`config.mk`:
```
export PLATFORM = ihp-sg13g2
export DESIGN_NAME = ddr_rx_deser
export DESIGN_NICKNAME = d
export VERILOG_FILES = /design/src/rtl/ddr_rx_pkg.sv /design/src/rtl/ddr_rx_fifo.sv /design/src/rtl/ddr_rx_deser.sv
export SDC_FILE = /design/constraint.sdc
export NUM_CORES = 1
export LEC_CHECK = 0
export BUFFER_PORTS_ARGS = -buffer_cell sg13g2_buf_4
export CAP_MARGIN = 20
export CORE_ASPECT_RATIO = 0.6
export CORE_MARGIN = 20
export CORE_UTILIZATION = 48
export CTS_BUF_LIST = sg13g2_buf_8 sg13g2_buf_16
export DETAILED_ROUTE_END_ITERATION = 7
export HOLD_SLACK_MARGIN = 0.06
export PLACE_DENSITY = 0.67
export SLEW_MARGIN = 40
export SYNTH_ARGS = -nofsm -noshare
export SYNTH_HDL_FRONTEND = slang
export SYNTH_HIERARCHICAL = 1
export SYNTH_SLANG_ARGS = --single-unit
```
`constraint.sdc`:
```
create_clock -name clk -period 3.85 [get_ports clk]
set_clock_uncertainty 0.15 [all_clocks]
set_input_delay 0.385 -clock clk [delete_from_list [all_inputs] [get_ports clk]]
set_output_delay 0.385 -clock clk [all_outputs]
set_load 0.01 [all_outputs]
```
`src/rtl/ddr_rx_pkg.sv`:
```
// ddr_rx_pkg: shared types and constants for the DDR receive deserializer.
//   ddr_rx_state_e      : alignment FSM state (HUNT / LOCKED)
//   ddr_rx_phase_t      : which bit phase the word boundary falls on
//                         (0 = word ends on a fall bit, 1 = ends on a rise bit)
//   DDR_RX_SYNC_DEFAULT : default alignment word, MSB first on the wire
package ddr_rx_pkg;

  typedef enum logic {
    HUNT   = 1'b0,
    LOCKED = 1'b1
  } ddr_rx_state_e;

  typedef logic ddr_rx_phase_t;

  localparam logic [7:0] DDR_RX_SYNC_DEFAULT = 8'hA5;

endpackage

```
`src/rtl/ddr_rx_fifo.sv`:
```
// ddr_rx_fifo: generic synchronous FIFO, synchronous active-high reset.
// Ports:
//   clk, srst_i        clock, synchronous active-high reset (clears storage)
//   push_i, data_i     write request and data
//   pop_i              read request; ignored while empty
//   data_o             head entry (combinational read of the head slot)
//   full_o, empty_o    occupancy flags
// A push while full is accepted only when a pop happens in the same cycle;
// otherwise it is silently ignored (the caller decides what a drop means).
module ddr_rx_fifo #(
  parameter int WIDTH = 8,
  parameter int DEPTH = 4
) (
  input  logic             clk,
  input  logic             srst_i,
  input  logic             push_i,
  input  logic [WIDTH-1:0] data_i,
  input  logic             pop_i,
  output logic [WIDTH-1:0] data_o,
  output logic             full_o,
  output logic             empty_o
);

  localparam int AW = (DEPTH > 1) ? $clog2(DEPTH) : 1;

  logic [WIDTH-1:0] mem_q [DEPTH];
  logic [AW-1:0]    wr_ptr_q;
  logic [AW-1:0]    rd_ptr_q;
  logic [AW:0]      count_q;
  logic             push_ok;
  logic             pop_ok;

  assign full_o  = (count_q == (AW+1)'(DEPTH));
  assign empty_o = (count_q == '0);
  assign pop_ok  = pop_i && !empty_o;
  assign push_ok = push_i && (!full_o || pop_ok);
  assign data_o  = mem_q[rd_ptr_q];

  // DEPTH is a power of two, so natural pointer overflow wraps modulo DEPTH.
  always_ff @(posedge clk) begin
    if (srst_i) begin
      wr_ptr_q <= '0;
      rd_ptr_q <= '0;
      count_q  <= '0;
      for (int i = 0; i < DEPTH; i++) mem_q[i] <= '0;
    end else begin
      if (push_ok) begin
        mem_q[wr_ptr_q] <= data_i;
        wr_ptr_q        <= wr_ptr_q + 1'b1;
      end
      if (pop_ok) rd_ptr_q <= rd_ptr_q + 1'b1;
      case ({push_ok, pop_ok})
        2'b10:   count_q <= count_q + 1'b1;
        2'b01:   count_q <= count_q - 1'b1;
        default: count_q <= count_q;
      endcase
    end
  end

endmodule

```
`src/rtl/ddr_rx_deser.sv`:
```
// ddr_rx_deser: assembles rise/fall captured bit pairs into WIDTH-bit words,
// hunts for SYNC_PATTERN at either bit phase, and buffers words in a FIFO.
// Ports:
//   clk, srst_i              clock, synchronous active-high reset
//   en_i                     rise_bit_i/fall_bit_i hold a valid pair
//   rise_bit_i, fall_bit_i   older / newer bit of the pair
//   align_req_i              drop alignment and re-hunt
//   word_o, word_valid_o     FIFO head word and not-empty flag
//   word_ready_i             consumer accepts word_o
//   locked_o                 FSM is LOCKED
//   overflow_o, clear_ovf_i  sticky word-drop flag and its clear
//   state_o                  FSM state, for observation
// Handshake: a word transfers on every clk edge where word_valid_o and
// word_ready_i are both 1; word_o holds while valid is high and ready low.
// Build option: define DDR_RX_SYNC_STRIP_EN to discard completed words equal
// to SYNC_PATTERN while LOCKED instead of pushing them.
module ddr_rx_deser
  import ddr_rx_pkg::*;
#(
  parameter int               WIDTH        = 8,
  parameter logic [WIDTH-1:0] SYNC_PATTERN = WIDTH'(DDR_RX_SYNC_DEFAULT),
  parameter int               FIFO_DEPTH   = 4
) (
  input  logic          clk,
  input  logic          srst_i,
  input  logic          en_i,
  input  logic          rise_bit_i,
  input  logic          fall_bit_i,
  input  logic          align_req_i,
  output logic [WIDTH-1:0] word_o,
  output logic          word_valid_o,
  input  logic          word_ready_i,
  output logic          locked_o,
  output logic          overflow_o,
  input  logic          clear_ovf_i,
  output ddr_rx_state_e state_o
);

  localparam int               PAIRS    = WIDTH / 2;
  localparam int               CW       = (PAIRS > 1) ? $clog2(PAIRS) : 1;
  localparam logic [CW-1:0]    CNT_LAST = CW'(PAIRS - 1);

  ddr_rx_state_e state_q;
  ddr_rx_phase_t phase_q;
  logic [CW-1:0] cnt_q;
  logic [WIDTH:0] hist_q;
  logic [WIDTH:0] hist_next;
  logic [WIDTH-1:0] cand0;
  logic [WIDTH-1:0] cand1;
  logic [WIDTH-1:0] word_sel;
  logic          word_done;
  logic          push;
  logic          fifo_full;
  logic          fifo_empty;
  logic          pop;
  logic          drop;

  // One extra history bit lets the odd phase (word ending on a rise bit)
  // be read out as hist[WIDTH:1] after the newest pair is shifted in.
  always_comb begin
    hist_next = hist_q;
    if (en_i) hist_next = {hist_q[WIDTH-2:0], rise_bit_i, fall_bit_i};
    cand0    = hist_next[WIDTH-1:0];
    cand1    = hist_next[WIDTH:1];
    word_sel = phase_q ? cand1 : cand0;
  end

  // align_req_i beats a coincident word completion.
  assign word_done = (state_q == LOCKED) && en_i && (cnt_q == CNT_LAST) && !align_req_i;

`ifdef DDR_RX_SYNC_STRIP_EN
  assign push = word_done && (word_sel != SYNC_PATTERN);
`else
  assign push = word_done;
`endif

  assign pop  = word_valid_o && word_ready_i;
  assign drop = push && fifo_full && !pop;

  always_ff @(posedge clk) begin
    if (srst_i) begin
      state_q    <= HUNT;
      phase_q    <= 1'b0;
      cnt_q      <= '0;
      hist_q     <= '0;
      overflow_o <= 1'b0;
    end else begin
      hist_q <= hist_next;
      if (align_req_i) begin
        state_q <= HUNT;
        cnt_q   <= '0;
      end else begin
        case (state_q)
          HUNT: begin
            // Phase 0 is tested first so it wins when both phases match.
            if (en_i && (cand0 == SYNC_PATTERN)) begin
              phase_q <= 1'b0;
              cnt_q   <= '0;
              state_q <= LOCKED;
            end else if (en_i && (cand1 == SYNC_PATTERN)) begin
              phase_q <= 1'b1;
              cnt_q   <= '0;
              state_q <= LOCKED;
            end
          end
          LOCKED: begin
            if (en_i) cnt_q <= (cnt_q == CNT_LAST) ? '0 : cnt_q + 1'b1;
          end
          default: state_q <= HUNT;
        endcase
      end
      // Setting has priority over clearing.
      if (drop) overflow_o <= 1'b1;
      else if (clear_ovf_i) overflow_o <= 1'b0;
    end
  end

  assign locked_o     = (state_q == LOCKED);
  assign state_o      = state_q;
  assign word_valid_o = !fifo_empty;

  ddr_rx_fifo #(
    .WIDTH (WIDTH),
    .DEPTH (FIFO_DEPTH)
  ) u_fifo (
    .clk     (clk),
    .srst_i  (srst_i),
    .push_i  (push),
    .data_i  (word_sel),
    .pop_i   (pop),
    .data_o  (word_o),
    .full_o  (fifo_full),
    .empty_o (fifo_empty)
  );

endmodule

```
* Word level (Yosys, flattened, before mapping)
Memories as Yosys holds them, arrays and structs flattened. A register that Yosys moved wholly into a read port is not among the register bits.
Index checks and enable logic that the tools add are counted.
** Word-level totals
- Bits in registers :: 21
- Input port bits :: 8
- Memories kept :: 1
- RAM bits :: 32
** Memory list
- u_fifo.mem_q :: depth 4, bits a word 8, rd ports 1, clocked after Yosys merged registers in 1, wr ports 4, line ddr_rx_fifo.sv:26 : logic [WIDTH-1:0] mem_q [DEPTH];
** Operators by class
- Reduce and logical (&&, ||, !) cells :: 23
- Equality and inequality tests :: 8
- Add/subtract/negate cells :: 5
- Muxes and demuxes :: 25
- Bitwise gates (word level) :: 2
** Operators by type and width (count)
- equality test 8 bit (second input constant) :: 2
- two-way mux 8 bit :: 2
- two-way mux 2 bit :: 7
- two-way mux 1 bit :: 13
- logical AND 1 bit :: 10
- two-way mux 9 bit :: 1
- OR reduction 8 bit :: 1
- adder 2 x 1 -> 2 bit (second input constant) :: 3
- case mux 3 bit (2 select lines) :: 1
- nonzero test 2 bit :: 3
- equality test 2 bit (second input constant) :: 2
- logical NOT 1 bit :: 4
- case mux 2 bit (2 select lines) :: 1
- adder 3 x 1 -> 3 bit (second input constant) :: 1
- equality test 3 bit (second input constant) :: 1
- logical NOT 3 bit :: 1
- != test 3 bit (second input constant) :: 1
- AND reduction 3 bit :: 1
- subtractor 3 x 1 -> 3 bit (second input constant) :: 1
- equality test 2 x 1 -> 1 bit (second input constant) :: 1
- != test 2 bit (second input constant) :: 1
- NOT 1 bit :: 2
- AND reduction 2 bit :: 1
- OR reduction 2 bit :: 1
- logical OR 1 bit :: 1

* Depth between registers and ports, before layout
Gate-level depths: netlist of the first run.
- Word-level depth :: 11
- Gate-level depth with buffers :: 9
- Mapped depth without buffers :: 6

* Cells and area by module
Netlist of the first run, hierarchy kept.
** Modules (own cells, without submodules)
- ddr_rx_fifo :: sequential area each 2008.5 um^2, instances 1, area an instance 3842.9 um^2, cells each 209
- ddr_rx_deser :: sequential area each 685.8 um^2, instances 1, area an instance 1525.9 um^2, cells each 96

* Least setup slack after synthesis of the first run
Ideal clock, no wire load.
- Path type :: input port to flip-flop
- From :: input port en_i
- To :: memory u_fifo.mem_q[1][0]
- Library setup time :: 0.126 ns
- Data arrival time :: 1.235 ns
- Slack :: 2.339 ns
- Path buffers :: 3
- Stages on the path :: 9
- Path through :: buf_8 nand3_1 nor3_1 buf_2 nand3b_1 a21o_1 buf_2 nand2_1 a21oi_1
** RTL lines
- start: declaration :: line ddr_rx_deser.sv:26 : input logic en_i,
- end: declaration :: line ddr_rx_fifo.sv:26

==> results of run 1 <==
==> cells by family after synthesis <==
group | count (synthesis)
AOI/OAI and AO/OA | 57
muxes | 27
and+or+nand+nor | 130
other | 2
xor gates and xnor gates | 4
buffers and inverters | 30
DFF | 55
==> final cells by class <==
type	count	area share, %
multi-input cells	218	38.9
flip-flops and latches	55	43.8
clock inverters	1	0.0885
inverters	11	1.00
tie cells	55	6.49
repair buffers	34	6.25
clock buffers	9	3.45
==> routing by layer <==
layer	vias to the layer above	global-route usage (%)
Metal5	-	0
Metal2	995	13.2
Metal4	0	0
Metal1	1188	-
Metal3	15	10.9
==> sequential cells by signal, summed over array words and instances (netlist names), named ones only <==
signal,count
cnt_q,2
hist_q,9
locked_o,1
overflow_o,1
phase_q,1
u_fifo/count_q,3
u_fifo/mem_q,32
u_fifo/rd_ptr_q,2
u_fifo/wr_ptr_q,2
==> cell usage after synthesis <==
| library cell | instances | share of area [%] |
|---|---|---|
| nand2_1 | 56 | 7.6 |
| dfrbpq_1 | 55 | 50 |
| a21oi_1 | 36 | 6.1 |
| nor2b_1 | 26 | 4.4 |
| mux2_1 | 19 | 6.4 |
| nor2_1 | 13 | 1.8 |
| inv_1 | 10 | 1.0 |
| o21ai_1 | 10 | 1.7 |
| buf_1 | 9 | 1.2 |
| mux4_1 | 8 | 5.7 |
| buf_2 | 6 | 1.0 |
| nand3b_1 | 6 | 1.4 |
| nor3_1 | 6 | 1.0 |
| a21o_1 | 5 | 1.2 |
| nand3_1 | 5 | 0.84 |
| a21oi_2 | 4 | 1.1 |
| nand2b_1 | 4 | 0.68 |
| and2_1 | 3 | 0.51 |
| buf_8 | 3 | 1.3 |
| xnor2_1 | 3 | 0.81 |
| a221oi_1 | 2 | 0.54 |
| nor4_1 | 2 | 0.41 |
| or2_1 | 2 | 0.34 |
| tiehi | 2 | 0.27 |
| and3_1 | 1 | 0.24 |
| and4_1 | 1 | 0.27 |
| buf_4 | 1 | 0.27 |
| inv_2 | 1 | 0.14 |
| nand2b_2 | 1 | 0.27 |
| nor2_2 | 1 | 0.20 |
| nor2b_2 | 1 | 0.24 |
| nor4_2 | 1 | 0.41 |
| or4_1 | 1 | 0.27 |
| xor2_1 | 1 | 0.27 |
==> power groups by stage <==
| stage | clock network [mW] | logic (mW) | registers [mW] |
|---|---|---|---|
| after detailed placement | 0 | 0.0370 | 0.786 |
| after floorplan | 0 | 0.0268 | 0.785 |
| final | 0.307 | 0.0379 | 0.778 |
| after CTS | 0.317 | 0.0371 | 0.778 |
| after global placement | 0 | 0.0365 | 0.786 |
| after global routing | 0.336 | 0.0426 | 0.778 |
==> critical path, stage by stage (launching register included) <==
cell,delay (ns)
dfrbpq_1,0.27
nand3_1,0.14
nor3_1,0.17
inv_2,0.07
a21oi_2,0.10
nand3_1,0.45
mux2_1,0.23
==> metrics by stage <==
step	hold WS (ns)	cell area (um2)	instances	utilization [%]
floorplan	0.127	5750	358	-
global placement	0.138	5930	373	57.6
detailed placement	0.141	5930	373	57.6
CTS	0.150	6150	383	59.7
global route	0.171	6150	383	59.7
finish	0.148	6150	383	59.7
==> worst max path at each step <==
stage                         endpoint  slack [ns]               from  depth (start not counted)
floorplan           u_fifo/mem_q[1][0]        2.34               en_i                          9
global placement    u_fifo/mem_q[0][7]        2.02               en_i                          7
detailed placement  u_fifo/mem_q[0][2]        1.97               en_i                          7
CTS                 u_fifo/mem_q[0][6]        2.15           locked_o                          6
global route        u_fifo/mem_q[0][0]        2.02  u_fifo/count_q[1]                          6
finish              u_fifo/mem_q[0][2]        2.15           locked_o                          6
==> metrics, run 1 <==
post-synthesis mux area share=12.1%; Initial Utilization=52.1%; hold path start=u_fifo/mem_q[2][4]; xor/xnor share of the synthesized area=1.08%; clock power share=27.3%; Design Power=approximately 1.1 mW; total wire length=8740 um; DP Worst Slack=1.97 ns; switch share=14.2%; tapcells inserted=0; root buf cell=buf_8; Final GP Congestion=0.473; WHS Path Cells=2; H-tree depth=3; DRC violations left=0; share of layout cells above drive strength 1=just under 10%; critical path arrival=1.60 ns; CTS resizes=0; DR vias=roughly 2200; gate count of the mapped netlist=305; HP Class=flop to flop; Startpoint Class=flop; Rel. slew slack=79.3%; fin nets=392; total CTS buffers=9; Register-to-Register Path Depth=6; WL per Instance=22.8 um; Reg area=0.00269 mm2; Rows=20; highest metal layer with signal wires=Metal4; number of I/O pins=20; max_cap viols=0; combinational fraction of design power=3.4%; r2r endpoint=u_fifo/mem_q[0][2]; Post-CTS Setup Repair Bufs=0; gr usage total=just under 6%; I/O Buffers=19; Longest Clk Path Bufs=2; top achievable clock speed=0.590 GHz; Fillers=525; Critical Path Sink Type=flop; Max VDD drop=1.49 mV; worst path required time=3.76 ns; Compound-Gate Fraction of Synth Area=10.6%; pwr dens=between 150 and 200 mW/mm2; Vias/cell=5.74; sequential share of power=69.3%; critical path class=flop to flop; TritonCTS Sinks=55; R2R Setup Slk=roughly 2.2 ns; CTS tree=done; crit-path max FO=8; YS warnings=4; Final ANT Viol Nets=0; Tcrit/Tclk final=approximately 44%; total gr overflow=0; final hold vios=0; Slew @ Worst Pin=0.519 ns; switching power=0.159 mW; Die Y=122 um; Clock Latency Late Sink=0.18 ns; Hold Buf Count CTS=0; first-pass GRT wire length=14300 um; Die Area=0.0215 mm2; status=finished clean; largest net degree at the start of global routing=9; fin crit period=1.70 ns; leading cell types in the layout, fill and taps excluded=nand2_1, dfrbpq_1, tiehi; Total Neg Setup Slack=0 ns; Post-Synthesis Cell Area=0.00537 mm2; RSZ-0062 raised after global routing=no; Syn Area/Cell=17.6 um2; dpl hpwl=6710 um; area of the multi-input gates=0.00239 mm2; RR Startpoint=locked_o; Pint=0.964 mW; Iter 0 DRT Violations=74; setup ws final=2.15 ns; Die X=approximately 180 um; Clock Pin Slew Worst Setup and Hold Paths=0.03 ns; Synth Register Bits=55; Layout area overhead=14.6%; Ant. Diodes=0; largest family of logic cells by synthesized area=simple AND/OR/NAND/NOR gates; DR WL Metal3=4430 um; Yosys cell types=34; Leak Pwr=292 nW; commonest non-fill, non-tap cell in the layout=nand2_1; Metal2 WL=4270 um; post-synthesis simple-gate area fraction=around a fifth; setup violators final=0; max-fanout violation count=0; Core Box Area=between 0.01 and 0.015 mm2; initial antenna violation count=0; sequential-to-total area share from yosys stat=50.2%; drt first pass iters=4; Metal4 Wirelength=39 um; number of global-route vias before repair=2369; Hold EP=u_fifo/mem_q[2][4]; Max Transition Viols Final=0
(Power assumes the default switching activity.)
==> inputs of run 2 (changes only) <==
Settings changed: PLACE_DENSITY 0.67 to 0.7.
Clock period 3.85 ns to 1.48 ns, I/O delays scaled along.
==> metrics, run 2 (synthesized netlist as in run 1, its figures left out) <==
status=finished clean; Finished Layout Cells=403; DP Area=about 0.0060 mm2; CTS tree=done; Slew @ Worst Pin=0.280 ns; Die Y=122 um; setup ws final=0.0843 ns; Clock Pin Slew Worst Setup and Hold Paths=0.03 ns; Tcrit/Tclk final=94.3%; Layout area overhead=19.1%; Iter 0 DRT Violations=83; RSZ-0062 raised after global routing=no; Rel. slew slack=88.8%; Startpoint Class=flop; gr usage total=5.95%; area of the multi-input gates=~0.0024 mm2; dpl hpwl=6970 um; WL per Instance=around 22 um; fin nets=approximately 410; number of I/O pins=20; Fillers=518; max FFs per register=32; pwr dens=457 mW/mm2; worst path required time=approximately 1.4 ns; Die X=177 um; first-pass GRT wire length=14400 um; highest metal layer with signal wires=Metal4; Max Transition Viols Final=0; critical path arrival=1.30 ns; TritonCTS Sinks=55; Metal2 WL=roughly 4300 um; Final ANT Viol Nets=0; total gr overflow=0; Leak Pwr=279 nW; Critical Path Sink Type=flop; DR vias=~2300; top achievable clock speed=0.716 GHz; Clock Latency Late Sink=0.18 ns; largest registers=u_fifo/mem_q x32, hist_q x9, u_fifo/count_q x3; DR WL Metal3=4540 um; Die Area=0.0215 mm2; tapcells inserted=0; total wire length=between 8000 and 9000 um; drt first pass iters=4; commonest non-fill, non-tap cell in the layout=nand2_1; largest reg by FF count=u_fifo/mem_q; I/O Buffers=19; placed insts=386; total CTS buffers=9; setup violators final=0; leading cell types in the layout, fill and taps excluded=nand2_1, dfrbpq_1, tiehi; H-tree depth=3; Reg area=0.00269 mm2; max-fanout violation count=0; largest net degree at the start of global routing=9; fin crit period=1.40 ns; Max VDD drop=4.35 mV; critical path class=flop to flop; DP Worst Slack=-0.0303 ns; crit-path max FO=8; Final Instance Area=0.00639 mm2; Initial Utilization=52.1%; final hold vios=0; Metal4 Wirelength=103 um; Core Box Area=0.0103 mm2; root buf cell=buf_8; Ant. Diodes=0; number of global-route vias before repair=2422; Longest Clk Path Bufs=2; HP Class=input port to flop; Rows=20; Total Neg Setup Slack=0 ns; share of layout cells above drive strength 1=12.2%; DRC violations left=0; Vias/cell=5.61; Post-Route Utilization=62.0%; Final GP Congestion=around 0.47; initial antenna violation count=0; max_cap viols=0
==> run 2: cell types whose count changed in the layout (fill, tap and decap cells not counted), sizes merged <==
cell         previous run  this run
dlygate4sd3             0         2
buf                    43        61
==> run 2: metal layers <==
| layer | vias up | GRT usage (%) |
|---|---|---|
| Metal1 | 1226 | - |
| Metal2 | 1019 | 12.9 |
| Metal3 | 16 | 11.1 |
| Metal4 | 0 | 0 |
| Metal5 | - | 0 |
==> run 2: layout make-up <==
type | instances | share of cell area, %
flip-flops and latches | 55 | 42.2
inverters | 11 | 0.965
repair buffers | 54 | 9.57
clock buffers | 9 | 3.32
multi-input cells | 218 | 37.7
tie cells | 55 | 6.24
clock inverters | 1 | 0.0852
==> run 2: critical path, cell delays in order (launching register included) <==
cell      delay [ns]
dfrbpq_1        0.22
nand3_1         0.15
nor3_2          0.09
buf_2           0.12
inv_2           0.05
a21oi_2         0.08
nand3_1         0.09
buf_2           0.16
mux2_1          0.16
==> run 2: path summary, 6_finish.rpt <==
check,startpoint,to,slack [ns],cells past startpoint
worst min-delay path,align_req_i,phase_q,0.07,4
worst max register to register,cnt_q[0],u_fifo/mem_q[0][7],0.08,8
worst min register to register,u_fifo/mem_q[1][6],u_fifo/mem_q[1][6],0.15,2
worst max-delay path,cnt_q[0],u_fifo/mem_q[0][7],0.08,8
==> run 2: timing repair <==
item,CTS,global route
hold buffers,2,0
resized for setup,0,5
endpoints found under the setup margin,0,34
endpoints found under the hold margin,5,0
setup buffers,0,5
==> run 2: power breakdown <==
group,switching [mW],internal [mW]
combinational,0.0622,0.0415
clock,0.346,0.449
sequential,0.00436,2.02
total,0.413,2.51
==> run 2: through the flow <==
| step | hold slack, ns | power, mW |
|---|---|---|
| 2_1_floorplan | 0.0538 | 2.11 |
| 3_3_place_gp | 0.136 | 2.14 |
| 3_5_place_dp | 0.141 | 2.14 |
| 4_1_cts | 0.0672 | 2.94 |
| 5_1_grt | 0.0925 | 3.00 |
| 6_report | 0.0745 | 2.92 |
==> inputs of run 3 (changes only) <==
Settings changed: BUFFER_PORTS_ARGS -buffer_cell sg13g2_buf_4 to unset, DONT_BUFFER_PORTS set to 1, PLACE_DENSITY 0.7 to 0.68.
==> metrics, run 3 (synthesized netlist as in run 1, its figures left out) <==
DR WL Metal3=4420 um; Total Neg Setup Slack=0 ns; Tcrit/Tclk final=93.7%; largest net degree at the start of global routing=61; Register-to-Register Path Depth=5; hold path start=srst_i; Metal2 WL=about 4400 um; fin crit period=between 1 and 1.5 ns; dpl hpwl=roughly 6300 um; leading cell types in the layout, fill and taps excluded=nand2_1, dfrbpq_1, tiehi; Hold EP=u_fifo/mem_q[2][0]; max-fanout violation count=0; final hold vios=35; pwr dens=approximately 470 mW/mm2; top achievable clock speed=0.721 GHz; Vias/cell=5.71; R2R Setup Slk=0.09 ns; Leak Pwr=283 nW; Clock Pin Slew Worst Setup and Hold Paths=about 0.030 ns; CTS tree=done; Rows=20; setup violators final=0; Clock Latency Late Sink=0.17 ns; Iter 0 DRT Violations=roughly 120; total gr overflow=0; crit-path max FO=4; max FFs per register=32; Startpoint Class=flop; fin nets=393; tapcells inserted=0; setup ws final=0.0930 ns; first-pass GRT wire length=between 10000 and 15000 um; Post-Route Utilization=between 60% and 70%; DRC violations left=0; Longest Clk Path Bufs=2; commonest non-fill, non-tap cell in the layout=nand2_1; HP Class=input port to flop; status=complete, but fails checks; Metal4 Wirelength=82 um; Slew @ Worst Pin=0.307 ns; Initial Utilization=52.1%; TritonCTS Sinks=55; WL per Instance=23.3 um; initial antenna violation count=0; total CTS buffers=9; failing checks=negative hold slack; drt first pass iters=4; Core Box Area=0.0103 mm2; Ant. Diodes=0; Die Area=0.0215 mm2; largest reg by FF count=u_fifo/mem_q; r2r endpoint=u_fifo/mem_q[0][7]; WHS Path Cells=1; Final ANT Viol Nets=0; critical path arrival=1.29 ns; Critical Path Sink Type=flop; DR vias=around 2200; Layout area overhead=16.1%; DP Worst Slack=-0.0376 ns; share of layout cells above drive strength 1=under 10%; Max VDD drop=~7.4 mV; Max Transition Viols Final=0; I/O Buffers=0; critical path class=flop to flop; total wire length=8930 um; Rel. slew slack=87.7%; worst path required time=1.39 ns; root buf cell=buf_8; RR Startpoint=hist_q[5]; H-tree depth=3; number of I/O pins=20; largest registers=u_fifo/mem_q x32, hist_q x9, u_fifo/count_q x3; Min Hold Slack=-0.112 ns; Final GP Congestion=between 0.4 and 0.5; number of global-route vias before repair=2336; Die X=177 um; max_cap viols=0; gr usage total=5.98%; Die Y=around 120 um; Design Power=slightly below 3 mW
-- run 3: changes by cell type in the layout (fill, tap and decap cells not counted), moves of 2 or more --
cell           delta
buf_2             -2
buf_4            -19
dlygate4sd3_1    +14
buf_1            -12
-- run 3: layout make-up --
class | instances | area [um2]
Inverter | 11 | 61.7
Clock buffer | 9 | 212
Timing Repair Buffer | 35 | 459
Clock inverter | 1 | 5.44
Sequential cell | 55 | 2690
Multi-Input combinational cell | 218 | 2400
Tie cell | 55 | 399
Fill cell | 549 | 4070
-- run 3: worst max path at each step --
stage	startpoint	end	slack, ns	cells past startpoint
2_1_floorplan	u_fifo/count_q[0]	u_fifo/mem_q[0][0]	0.01	8
3_3_place_gp	cnt_q[0]	u_fifo/mem_q[3][2]	0.04	7
3_5_place_dp	cnt_q[0]	u_fifo/mem_q[3][0]	-0.04	7
4_1_cts	u_fifo/count_q[2]	u_fifo/mem_q[3][0]	0.06	7
5_1_grt	u_fifo/count_q[2]	u_fifo/mem_q[3][7]	-0.004	7
6_report	hist_q[5]	u_fifo/mem_q[0][7]	0.09	5
-- run 3: layer usage --
metal / track usage (%) / share of wire [%] / vias up
Metal1: - / - / 1191
Metal2: 13.7 / 50 / 977
Metal3: 10.6 / 50 / 25
Metal4: 0 / 0.92 / 0
Metal5: 0 / 0 / -
-- run 3: timing repair --
action / in CTS / in global routing
setup buffers: 0 / 5
endpoints found under the hold margin: 55 / 42
pin swaps: 0 / 2
setup endpoints to repair: 8 / 18
gates resized for setup: 1 / 3
cloned: 0 / 0
hold buffers: 16 / 1
-- run 3: critical path: stages, from the launching register on --
cell           delay (ns)
dfrbpq_1             0.19
mux2_1               0.17
mux2_1               0.18
nor2b_1              0.09
dlygate4sd3_1        0.37
mux2_1               0.12
-- run 3: power by group --
group / internal (mW) / switching, mW
clock: 0.450 / 0.349
combinational: 0.0379 / 0.0417
sequential: 2.02 / 0.00427
total: 2.51 / 0.395
-- run 3: per-stage QoR --
stage               cell area [um2]  cells
CTS                            6140    379
global placement               5650    353
global route                   6230    384
floorplan                      5750    358
finish                         6230    384
detailed placement             5650    353
